`src/rtl/cfg_chain_arbiter.sv`:
```
// cfg_chain_arbiter
//   Shares the fabric configuration chain between two serial config sources
//   (r0 = Wishbone config loader, r1 = boot/scan loader). A requester is granted
//   a whole column frame of TILE_CFG_SIZE*MY bits. Bits are never interleaved, and
//   a round-robin pointer arbitrates when both sources request. The chain is
//   driven through one register stage.
//   Optional watchdog: define CFG_ARB_TIMEOUT_EN to abort frames that stall for
//   TIMEOUT_CYC consecutive cycles without owner valid.
//
//   Handshake: rN_req is raised and held for the whole frame. rN_gnt rises one
//   cycle after the request is sampled in IDLE. While rN_gnt is high, the owner's
//   start/bit/valid appear on the chain one cycle later. gnt is the only
//   qualifier, so owner inputs after gnt falls are ignored.
//   state_dbg exposes the FSM state (IDLE=0, OWN=1, GAP=2).
module cfg_chain_arbiter #(
  parameter int TILE_CFG_SIZE = 256,
  parameter int MX = 4,
  parameter int MY = 4
`ifdef CFG_ARB_TIMEOUT_EN
  ,
  parameter int TIMEOUT_CYC = 1024
`endif
) (
  input  logic       wb_clk_i,
  input  logic       wb_rst_i,
  input  logic       r0_req,
  input  logic [3:0] r0_col_sel,
  input  logic       r0_start,
  input  logic       r0_bit,
  input  logic       r0_valid,
  input  logic       r1_req,
  input  logic [3:0] r1_col_sel,
  input  logic       r1_start,
  input  logic       r1_bit,
  input  logic       r1_valid,
  output logic       r0_gnt,
  output logic       r1_gnt,
  output logic [3:0] col_sel,
  output logic       cfg_out_start,
  output logic       cfg_bit_out,
  output logic       cfg_bit_out_valid,
  output logic       busy,
  output logic       frame_done,
  output logic       frame_abort,
  output logic       timeout,
  output logic [1:0] state_dbg
);

  localparam int FRAME_BITS = TILE_CFG_SIZE * MY;
  localparam int CNT_W = $clog2(FRAME_BITS + 1);
  localparam logic [CNT_W-1:0] LAST_CNT = CNT_W'(FRAME_BITS);

  typedef enum logic [1:0] {IDLE = 2'd0, OWN = 2'd1, GAP = 2'd2} state_t;

  state_t           state, state_d;
  logic             owner, owner_d;      // 0 = r0 holds the chain, 1 = r1
  logic             prio_r1, prio_r1_d;  // 1: r1 wins a tie
  logic [CNT_W-1:0] bit_cnt, bit_cnt_d, cnt_next;
  logic             r0_gnt_d, r1_gnt_d;
  logic [3:0]       col_sel_d;
  logic             start_d, bit_d, valid_d, done_d, abort_d;
  logic             pick_r1, own_req, own_start, own_bit, own_valid, last_bit;
  logic             stall;

  assign busy      = (state != IDLE);
  assign state_dbg = state;

  // Tie-break goes to the requester not served last.
  assign pick_r1   = r1_req && (!r0_req || prio_r1);
  assign own_req   = owner ? r1_req   : r0_req;
  assign own_start = owner ? r1_start : r0_start;
  assign own_bit   = owner ? r1_bit   : r0_bit;
  assign own_valid = owner ? r1_valid : r0_valid;
  // A start pulse restarts the count; a start with valid counts as bit #1.
  assign cnt_next  = (own_start ? '0 : bit_cnt) + CNT_W'(own_valid);
  assign last_bit  = own_valid && (cnt_next == LAST_CNT);

`ifdef CFG_ARB_TIMEOUT_EN
  localparam int IDLE_W = $clog2(TIMEOUT_CYC + 1);
  localparam logic [IDLE_W-1:0] IDLE_LIMIT = IDLE_W'(TIMEOUT_CYC);

  logic [IDLE_W-1:0] idle_cnt, idle_cnt_d, idle_inc;
  logic              timeout_q;

  assign idle_inc = idle_cnt + IDLE_W'(1);
  assign stall    = (state == OWN) && !own_valid && (idle_inc == IDLE_LIMIT);
  assign timeout  = timeout_q;

  // Count consecutive owner-silent cycles; clear on any valid or when leaving OWN.
  always_comb begin
    idle_cnt_d = '0;
    if (state == OWN && state_d == OWN && !own_valid) idle_cnt_d = idle_inc;
  end

  // Watchdog counter and the one-cycle timeout pulse.
  always_ff @(posedge wb_clk_i or negedge wb_rst_i) begin
    if (!wb_rst_i) begin
      idle_cnt  <= '0;
      timeout_q <= 1'b0;
    end else begin
      idle_cnt  <= idle_cnt_d;
      timeout_q <= stall;
    end
  end
`else
  assign stall   = 1'b0;
  assign timeout = 1'b0;
`endif

  // Next-state and next-output logic; chain outputs default to 0 outside OWN.
  always_comb begin
    state_d   = state;
    owner_d   = owner;
    prio_r1_d = prio_r1;
    bit_cnt_d = bit_cnt;
    r0_gnt_d  = r0_gnt;
    r1_gnt_d  = r1_gnt;
    col_sel_d = col_sel;
    start_d   = 1'b0;
    bit_d     = 1'b0;
    valid_d   = 1'b0;
    done_d    = 1'b0;
    abort_d   = 1'b0;
    case (state)
      IDLE: begin
        if (r0_req || r1_req) begin
          state_d   = OWN;
          owner_d   = pick_r1;
          r0_gnt_d  = !pick_r1;
          r1_gnt_d  = pick_r1;
          col_sel_d = pick_r1 ? r1_col_sel : r0_col_sel;
          bit_cnt_d = '0;
        end
      end
      OWN: begin
        if (last_bit) begin
          // Final bit is forwarded even if req drops at the same edge.
          start_d   = own_start;
          bit_d     = own_bit;
          valid_d   = 1'b1;
          bit_cnt_d = cnt_next;
          done_d    = 1'b1;
          r0_gnt_d  = 1'b0;
          r1_gnt_d  = 1'b0;
          state_d   = GAP;
        end else if (!own_req || stall) begin
          abort_d   = 1'b1;
          r0_gnt_d  = 1'b0;
          r1_gnt_d  = 1'b0;
          state_d   = GAP;
        end else begin
          start_d   = own_start;
          bit_d     = own_bit;
          valid_d   = own_valid;
          bit_cnt_d = cnt_next;
        end
      end
      GAP: begin
        prio_r1_d = !owner;
        state_d   = IDLE;
      end
      default: state_d = IDLE;
    endcase
  end

  // FSM state register.
  always_ff @(posedge wb_clk_i or negedge wb_rst_i) begin
    if (!wb_rst_i) state <= IDLE;
    else           state <= state_d;
  end

  // Grant, column, counter and registered chain outputs.
  always_ff @(posedge wb_clk_i or negedge wb_rst_i) begin
    if (!wb_rst_i) begin
      owner             <= 1'b0;
      prio_r1           <= 1'b0;
      bit_cnt           <= '0;
      r0_gnt            <= 1'b0;
      r1_gnt            <= 1'b0;
      col_sel           <= 4'd0;
      cfg_out_start     <= 1'b0;
      cfg_bit_out       <= 1'b0;
      cfg_bit_out_valid <= 1'b0;
      frame_done        <= 1'b0;
      frame_abort       <= 1'b0;
    end else begin
      owner             <= owner_d;
      prio_r1           <= prio_r1_d;
      bit_cnt           <= bit_cnt_d;
      r0_gnt            <= r0_gnt_d;
      r1_gnt            <= r1_gnt_d;
      col_sel           <= col_sel_d;
      cfg_out_start     <= start_d;
      cfg_bit_out       <= bit_d;
      cfg_bit_out_valid <= valid_d;
      frame_done        <= done_d;
      frame_abort       <= abort_d;
    end
  end

  // Grants are one-hot or zero, and a granted column is inside the fabric.
  assert property (@(posedge wb_clk_i) disable iff (!wb_rst_i) !(r0_gnt && r1_gnt));
  assert property (@(posedge wb_clk_i) disable iff (!wb_rst_i)
                   !(r0_gnt || r1_gnt) || ({28'd0, col_sel} < 32'(MX)));

endmodule

```
`config.mk`:
```
export PLATFORM = asap7
export DESIGN_NAME = cfg_chain_arbiter
export DESIGN_NICKNAME = d
export VERILOG_FILES = /design/src/rtl/cfg_chain_arbiter.sv
export SDC_FILE = /design/constraint.sdc
export NUM_CORES = 1
export LEC_CHECK = 0
export ABC_AREA = 1
export BUFFER_PORTS_ARGS = -buffer_cell BUFx2_ASAP7_75t_R
export CAP_MARGIN = 20
export CORE_ASPECT_RATIO = 1.25
export CORE_MARGIN = 1
export CORE_UTILIZATION = 50
export CORNER = TC
export DETAILED_ROUTE_END_ITERATION = 7
export HOLD_SLACK_MARGIN = 12.0
export PLACE_DENSITY = 0.78
export SYNTH_ARGS = -nofsm -noshare
export SYNTH_HDL_FRONTEND = slang
export SYNTH_SLANG_ARGS = --single-unit
```
`constraint.sdc`:
```
# times in ps, capacitances in fF
create_clock -name wb_clk_i -period 740 [get_ports wb_clk_i]
set_input_delay 111 -clock wb_clk_i [delete_from_list [all_inputs] [get_ports wb_clk_i]]
set_output_delay 111 -clock wb_clk_i [all_outputs]
set_load 1 [all_outputs]
```
==> results of run 1 <==
==> critical path, stage by stage (launching register included) <==
cell	delay [ps]
DFFASRHQNx1	107
NAND2x2	56
AOI21x1	34
NAND2x2	32
NOR2x2	25
NAND3x1	18
OAI21x1	22
AOI21x1	65
NAND2x1	30
NAND2x2	15
==> power by group through the flow <==
stage	Combinational, mW	Clock (mW)	Sequential (mW)
2_1_floorplan	0.0893	0	0.0543
3_3_place_gp	0.0981	0	0.0572
3_5_place_dp	0.0989	0	0.0575
4_1_cts	0.0992	0.0184	0.0562
5_1_grt	0.104	0.0196	0.0568
6_report	0.0987	0.0178	0.0561
==> layer usage <==
layer | up-vias | share of wire
M1 | 794 | -
M2 | 1047 | 0.35
M3 | 80 | 0.54
M4 | 18 | 0.073
M5 | 0 | 0.030
M6 | 0 | 0
M7 | - | 0
==> cell usage after synthesis, drive strengths merged <==
cell,n,area share
INV,44,0.068
NAND2,40,0.15
NOR2,27,0.086
DFFASRHQN,26,0.34
OAI21,23,0.091
AO21,14,0.042
AOI21,13,0.052
AND2,9,0.027
AND3,7,0.025
BUF,6,0.026
NAND3,4,0.026
NOR3,4,0.022
OA21,4,0.014
AOI22,2,0.0099
XOR2,2,0.011
AO221,1,0.0050
OR2,1,0.0030
OR3,1,0.0030
TIEHI,1,0.0015
TIELO,1,0.0015
==> cell type report <==
type	instances	area (µm²)
Clock buffer	3	0.219
Tie cell	27	1.18
Multi-Input combinational cell	152	16.7
Timing Repair Buffer	31	2.26
Fill cell	342	22.9
Sequential cell	26	9.86
Clock inverter	1	0.0729
Inverter	44	2.01
Tap cell	62	1.81
==> per-stage QoR <==
step	setup WS (ps)	instance area (µm²)	hold slack (ps)	util
floorplan	382	30.5	54.7	-
global placement	300	33.8	56.7	0.593
detailed placement	297	33.8	57.9	0.593
CTS	310	34.1	55.2	0.599
global route	297	34.1	55.7	0.599
finish	312	34.1	54.3	0.599
==> kinds of logic (layout without fill, tap and decap cells) <==
logic type | Yosys count | in the layout | share of synthesized area
xor gates and xnor gates | 2 | 2 | 0.0109
DFF | 26 | 26 | 0.335
other | 2 | 27 | 0.00297
buffers and inverters | 50 | 79 | 0.0947
AOI/OAI and AO/OA | 57 | 57 | 0.213
and+or+nand+nor | 93 | 93 | 0.343
==> final timing paths <==
kind	from	to	cells after the start
min	r0_gnt	r0_gnt	1
max reg2reg	owner	bit_cnt[5]	9
min reg2reg	r0_gnt	r0_gnt	1
max	owner	bit_cnt[5]	9
min in group asynchronous	wb_rst_i	col_sel[3]	1
max in group asynchronous	wb_rst_i	cfg_bit_out	1
==> results.py, run 1 <==
metrics = {
    "detailed_routing": {
        "dr_wl_m4_um": 37,
        "ant_nets": 0,
        "viasPerCell": 5.60,
        "drt_first_pass_iters": 3,
        "drt-initial-drc-count": 74,
        "m3RoutedLength_um": 275,
        "drt-m2-wl_um": 178,
        "drt-total-wl_um": 506,
        "wl_per_cell_um": 1.46,
        "drc": 0,
        "vias": 1939,
    },
    "sta": {
        "fin_crit_ps": 428,
        "slew_headroom": 0.535,
        "finalClockSkew_ps": 5.13,
        "hold_viol": 0,
        "setup-tns-final_ps": 0,
        "rsz0062_at_grt": "false",
        "tightest_slew_ps": 149,
        "period_share": 0.578,
        "setup_viol": 0,
        "slew_violations": 0,
        "fmax_mhz": 2340,
    },
    "clock_network": {
        "cts_buffers": 3,
        "clock_latency_ps": 52,
        "cts_resized": 0,
        "cts_hold_buf": 0,
        "clock_path_buffers": 2,
        "cts-htree-levels": 1,
        "cts_setup_buffers": 0,
        "clock-root-buffer": "BUFx2",
        "cts_tree": "done",
        "cts_sinks": 26,
        "clk_pin_slew_ps": 46,
    },
    "die": {
        "io_pins": 33,
        "initial_utilization": 0.516,
        "die_y_um": 10.6,
        "fp.dieArea_um2": 93.7,
        "die_w_um": 8.86,
        "core_area_um2": 56.9,
        "row_count": 31,
    },
    "yosys": {
        "seq_area_frac_synth": 0.335,
        "syn_inst": 230,
        "synth_cell_types": 29,
        "netlist_area_um2": 29.4,
        "ys_warn_count": 1,
        "synth_seq_cells": 26,
        "synth_area_per_cell_um2": 0.128,
    },
    "placement": {
        "numPortBuffers": 31,
        "gp_congestion": 0.542,
        "hpwl_um": 402,
        "placedCellCount": 342,
    },
    "power": {
        "p_clk_frac": 0.103,
        "powerDensity_nw_per_um2": 5060,
        "swShare": 0.503,
        "peakVddDrop_mv": 1.11,
        "power_mw": 0.173,
        "leakage_nw": 22.8,
        "switchingPower_mw": 0.0869,
        "power_frac_seq": 0.325,
        "p_int_mw": 0.0857,
        "p_comb_frac": 0.572,
    },
    "setup_path": {
        "cp_max_fo": 11,
        "path_class": "register to register",
        "worst_ep_required_time_ps": 775,
        "end_kind": "register",
        "rrSetupSlack_ps": 312,
        "start_kind": "register",
        "arrival_ps": 463,
    },
    "final_layout": {
        "layout_common_cells": "41 x INVx1, 34 x BUFx2, 26 x DFFASRHQNx1, 26 x TIEHIx1",
        "final_common_cell": "INVx1",
        "largest_register_ffs": 11,
        "nNetsFinal": 303,
        "stdcell_count": 346,
        "largest_register": "bit_cnt",
        "syn_to_final_growth_pct": 15.9,
        "n_antenna_cell": 0,
        "layout-drive-gt1-share": 0.268,
    },
    "run_status": {
        "status": "finished clean",
    },
    "global_route": {
        "grt_overflow": 0,
        "grt_max_degree": 27,
        "track_usage": 0.0719,
        "grt_pass1_wl_um": 877,
        "use_m3": 0.161,
        "busiest_layer": "M3",
        "grt_pass1_vias": 1977,
        "grtUsagem2": 0.150,
        "grt_use_m4": 0.0134,
    },
    "min_path": {
        "min_path_type": "register to register",
    },
    "flow_run": {
        "drv_cap": 0,
    },
}
No activity file was read; power rests on OpenSTA's default activity.
==> inputs of run 2 (changes only) <==
- clock period: 740 -> 450 ps (I/O delays scaled with it)
==> run 2 against run 1 <==
Net effect:
- non-clock buffer count increased by 3
- die area unchanged
- sequential power increased by 63%
- clock power increased by 49%
- clock skew increased by 0.24 ps
- power increased by 67%
==> results.py, run 2 (same netlist as run 1, synthesis figures left out) <==
metrics = {
    "setup_path": {
        "slowest_stage": "DFFASRHQNx1",
        "cpMostUsedCell": "NAND2x2",
        "cp_max_fo": 11,
        "path_class": "register to register",
        "rrSetupSlack_ps": 52,
        "arrival_ps": 431,
        "start_kind": "register",
        "timing.rr.start": "owner",
        "r2r_cells": 10,
        "worst_ep_required_time_ps": 483,
        "end_kind": "register",
        "worstPathCellList": "NAND2x2, AOI21x1, NAND2x2, NOR2x2, NAND3x1, OAI21x1, AOI21x1, BUFx3, NAND2x1, NAND2x2",
        "rr_endpoint": "bit_cnt[5]",
        "slowest_delay_ps": 104,
    },
    "detailed_routing": {
        "drt-total-wl_um": 507,
        "drc": 0,
        "vias": 1992,
        "dr_wl_m4_um": 44,
        "wl_per_cell_um": 1.46,
        "drt_first_pass_iters": 2,
        "drt-initial-drc-count": 62,
        "ant_nets": 0,
        "drt-m2-wl_um": 175,
        "viasPerCell": 5.72,
        "m3RoutedLength_um": 272,
    },
    "sta": {
        "fmax_mhz": 2510,
        "finalClockSkew_ps": 5.36,
        "slew_violations": 0,
        "setup_viol": 0,
        "setup-tns-final_ps": 0,
        "hold_slack_ps": 27.0,
        "period_share": 0.885,
        "hold_viol": 0,
        "slew_headroom": 0.626,
        "rsz0062_at_grt": "false",
        "fin_crit_ps": 398,
        "tightest_slew_ps": 120,
        "timing.final.ws_setup_ps": 51.7,
    },
    "power": {
        "power_mw": 0.287,
        "peakVddDrop_mv": 2.20,
        "leakage_nw": 23.0,
        "powerDensity_nw_per_um2": 8380,
    },
    "global_route": {
        "grt_pass1_vias": 1981,
        "grt_max_degree": 27,
        "grt_overflow": 0,
        "grt_pass1_wl_um": 875,
        "track_usage": 0.0711,
    },
    "final_layout": {
        "nNetsFinal": 306,
        "layout_common_cells": "41 x INVx1, 34 x BUFx2, 26 x DFFASRHQNx1, 26 x TIEHIx1",
        "final_common_cell": "INVx1",
        "syn_to_final_growth_pct": 16.6,
        "layout-drive-gt1-share": 0.273,
        "fin_area_um2": 34.3,
        "largest_register": "bit_cnt",
        "stdcell_count": 348,
        "n_antenna_cell": 0,
        "largest_register_ffs": 11,
        "postLayoutCoreUtil": 0.602,
    },
    "placement": {
        "numPortBuffers": 31,
        "dpl_cell_area_um2": 34.1,
        "hpwl_um": 396,
        "dp_slack_ps": 59.6,
        "placedCellCount": 345,
        "gp_congestion": 0.529,
    },
    "die": {
        "die_w_um": 8.86,
        "row_count": 31,
        "io_pins": 33,
        "initial_utilization": 0.516,
        "core_area_um2": 56.9,
        "fp.dieArea_um2": 93.7,
        "die_y_um": 10.6,
    },
    "flow_run": {
        "drv_cap": 0,
    },
    "clock_network": {
        "clk_pin_slew_ps": 43,
        "cts_tree": "done",
        "clock_path_buffers": 2,
        "cts_resized": 0,
        "clock_latency_ps": 51,
        "cts-htree-levels": 1,
        "cts_setup_buffers": 0,
        "clock-root-buffer": "BUFx2",
        "cts_hold_buf": 0,
        "cts_sinks": 26,
        "cts_buffers": 3,
    },
    "min_path": {
        "min_path_type": "input port to async pin",
    },
    "run_status": {
        "status": "finished clean",
    },
}
==> run 2: cell types whose count changed in the layout (fill, tap and decap cells not counted) <==
cell   previous run  this run
BUFx3             0         3
INVx3             1         0
==> run 2: worst max-delay path by stage <==
stage | startpoint | to | slack [ps]
final | owner | bit_cnt[5] | 52
after global routing | owner | bit_cnt[5] | 36
after CTS | owner | bit_cnt[5] | 55
after detailed placement | owner | bit_cnt[5] | 60
after global placement | owner | bit_cnt[4] | 67
after floorplan | owner | bit_cnt[10] | 121
==> run 2: routing by layer <==
| metal | vias up | GRT usage | share of wire |
|---|---|---|---|
| M7 | - | 0 | 0 |
| M6 | 0 | 0 | 0 |
| M1 | 799 | - | - |
| M4 | 19 | 0.0134 | 0.087 |
| M5 | 0 | 0.0196 | 0.030 |
| M2 | 1075 | 0.154 | 0.35 |
| M3 | 99 | 0.155 | 0.54 |
==> run 2: layout make-up <==
type	instances	area, µm²
multi-input combinational	152	16.7
tap	62	1.81
sequential	26	9.86
tie	27	1.18
inverter	44	2.01
clock buffer	3	0.219
timing repair buffer	34	2.52
fill	345	22.7
==> run 2: power by group <==
group          switching, mW  internal (mW)
logic                  0.108         0.0615
registers             0.0148         0.0769
clock network         0.0196        0.00702
==> run 2: critical path, delay by kind of cell, from the launching register on <==
kind / cells / cell delay (ps)
and+or+nand+nor: 6 / 162
DFF: 1 / 104
AOI/OAI and AO/OA: 3 / 69
buffers and inverters: 1 / 38
==> inputs of run 3 (changes only) <==
- ABC_AREA: 1 -> default
- PLACE_DENSITY: 0.78 -> 0.79
==> run 3 against run 2 <==
Net effect:
- worst setup slack better by 70 ps
- highest routed layer unchanged
- die area down 15%
- critical path depth down 4
==> results.py, run 3 <==
metrics = {
    "clock_network": {
        "cts_tree": "done",
        "cts_hold_buf": 0,
        "cts_resized": 0,
        "clock_path_buffers": 2,
        "cts_setup_buffers": 0,
        "cts_buffers": 3,
        "cts_sinks": 26,
        "clock_latency_ps": 50,
        "clk_pin_slew_ps": 41,
        "clock-root-buffer": "BUFx2",
        "cts-htree-levels": 1,
    },
    "final_layout": {
        "final_common_cell": "BUFx2",
        "largest_register_ffs": 11,
        "largest_register": "bit_cnt",
        "layout_common_cells": "34 x BUFx2, 28 x INVx1, 26 x DFFASRHQNx1, 26 x TIEHIx1, 12 x AO21x1",
        "nNetsFinal": 251,
        "syn_to_final_growth_pct": 19.6,
        "n_antenna_cell": 0,
        "layout-drive-gt1-share": 0.303,
    },
    "global_route": {
        "grt_pass1_vias": 1655,
        "track_usage": 0.0717,
        "grt_max_degree": 27,
        "grt_overflow": 0,
        "grt_pass1_wl_um": 734,
    },
    "sta": {
        "tightest_slew_ps": 119,
        "rsz0062_at_grt": "false",
        "timing.final.ws_setup_ps": 122,
        "fin_crit_ps": 328,
        "setup-tns-final_ps": 0,
        "fmax_mhz": 3050,
        "hold_viol": 0,
        "finalClockSkew_ps": 5.38,
        "setup_viol": 0,
        "slew_headroom": 0.630,
        "slew_violations": 0,
        "period_share": 0.729,
    },
    "placement": {
        "gp_congestion": 0.488,
        "numPortBuffers": 31,
        "hpwl_um": 349,
        "dp_slack_ps": 129,
    },
    "setup_path": {
        "r2r_cells": 6,
        "rr_endpoint": "bit_cnt[8]",
        "timing.rr.start": "owner",
        "cp_max_fo": 11,
        "slowest_stage": "DFFASRHQNx1",
        "rrSetupSlack_ps": 122,
        "arrival_ps": 358,
        "start_kind": "register",
        "cpMostUsedCell": "AOI21x1",
        "slowest_delay_ps": 84,
        "worst_ep_required_time_ps": 480,
        "path_class": "register to register",
        "worstPathCellList": "AND2x4, AOI21x1, AND3x2, AOI21x1, OR4x1, OAI21x1",
        "end_kind": "register",
    },
    "die": {
        "core_area_um2": 46.5,
        "die_w_um": 8.19,
        "io_pins": 33,
        "initial_utilization": 0.514,
        "die_y_um": 9.73,
        "fp.dieArea_um2": 79.6,
        "row_count": 28,
    },
    "detailed_routing": {
        "drc": 0,
        "vias": 1738,
        "viasPerCell": 6.06,
        "wl_per_cell_um": 1.54,
        "drt_first_pass_iters": 3,
        "drt-total-wl_um": 443,
        "drt-initial-drc-count": 23,
        "ant_nets": 0,
    },
    "yosys": {
        "synth-main-ff-cell": "DFFASRHQNx1",
        "synth_seq_cells": 26,
        "ys_warn_count": 1,
        "synth_top_area_frac": 0.412,
        "ys_top_cells_by_area": "DFFASRHQNx1 41%, INVx1 5.1%, AO21x1 4.4%",
        "synth_cell_types": 36,
        "synth.most_common_cell": "INVx1",
        "netlist_area_um2": 23.9,
        "async_flop_share": 1.00,
        "synth_xor_area_frac": 0.0201,
        "yosys.area_share.adder": 0,
        "synth_comb_area_leader": "simple AND/OR/NAND/NOR gates",
        "syn_inst": 178,
        "seq_area_frac_synth": 0.412,
        "synth-compound-area-share": 0.224,
        "yosys.area.top_type": "DFFASRHQNx1",
        "synth_area_per_cell_um2": 0.134,
        "synth_common_cells": "28 x INVx1, 26 x DFFASRHQNx1, 12 x AO21x1",
        "synthSimpleGateAreaFrac": 0.262,
    },
    "power": {
        "power_mw": 0.292,
        "peakVddDrop_mv": 2.09,
        "swShare": 0.461,
        "power_frac_seq": 0.334,
        "p_comb_frac": 0.577,
        "switchingPower_mw": 0.135,
        "p_clk_frac": 0.089,
        "leakage_nw": 18.2,
        "p_int_mw": 0.158,
        "powerDensity_nw_per_um2": 10200,
    },
    "run_status": {
        "status": "finished clean",
    },
    "flow_run": {
        "drv_cap": 0,
    },
    "min_path": {
        "min_path_type": "input port to async pin",
    },
}
==> run 3: changes by cell type in the layout (fill, tap and decap cells not counted), sizes merged, moves of 5 or more <==
| cell | previous run | this run |
|---|---|---|
| OR4 | 0 | 5 |
| AOI21 | 13 | 8 |
| OR3 | 1 | 11 |
| NAND2 | 40 | 10 |
| AND4 | 0 | 6 |
| NOR2 | 27 | 8 |
| INV | 44 | 30 |
| OAI21 | 23 | 4 |
==> run 3: layout make-up <==
cell class / count / area (µm²)
clock buffer: 3 / 0.219
fill: 272 / 17.9
inverter: 30 / 1.34
multi-input combinational: 114 / 12.1
sequential: 26 / 9.86
tap: 56 / 1.63
tie: 27 / 1.18
timing repair buffer: 31 / 2.26
==> run 3: logic make-up after synthesis <==
group | Yosys count
xor gates and xnor gates | 3
DFF | 26
and+or+nand+nor | 65
buffers and inverters | 36
other | 2
AOI/OAI and AO/OA | 46
==> run 3: worst max-delay path by stage <==
| stage | start | endpoint | slack [ps] |
|---|---|---|---|
| 3_5_place_dp | owner | bit_cnt[8] | 129 |
| 4_1_cts | owner | bit_cnt[8] | 125 |
| 5_1_grt | owner | bit_cnt[8] | 112 |
| 2_1_floorplan | owner | bit_cnt[3] | 146 |
| 3_3_place_gp | r0_start | bit_cnt[8] | 132 |
| 6_report | owner | bit_cnt[8] | 122 |
==> run 3: routing by layer <==
metal | GRT usage | vias up | routed length, µm
M1 | - | 687 | -
M2 | 0.140 | 956 | 153
M3 | 0.153 | 78 | 235
M4 | 0.0240 | 17 | 34
M5 | 0.0320 | 0 | 20
M6 | 0 | 0 | 0
M7 | 0 | - | 0
==> run 3: power groups by stage <==
| stage | clock [mW] | combinational (mW) | sequential [mW] |
|---|---|---|---|
| 4_1_cts | 0.0267 | 0.169 | 0.0975 |
| 3_3_place_gp | 0 | 0.168 | 0.0990 |
| 6_report | 0.0260 | 0.169 | 0.0975 |
| 5_1_grt | 0.0283 | 0.177 | 0.0988 |
| 3_5_place_dp | 0 | 0.169 | 0.0994 |
| 2_1_floorplan | 0 | 0.147 | 0.0916 |
==> run 3: worst max-delay path, delay by kind of cell, from the launching register on <==
| kind | cells | cell delay [ps] |
|---|---|---|
| flops | 1 | 84 |
| compound gates | 3 | 85 |
| simple gates | 3 | 136 |
==> run 3: metrics by stage <==
stage                      util  instances  area, µm²  hold slack (ps)
after CTS                 0.614        287       28.6             28.2
after detailed placement  0.610        284       28.4             58.0
after floorplan               -        203       25.0             46.3
after global placement    0.610        284       28.4             58.6
final                     0.614        287       28.6             24.1
after global routing      0.614        287       28.6             28.5
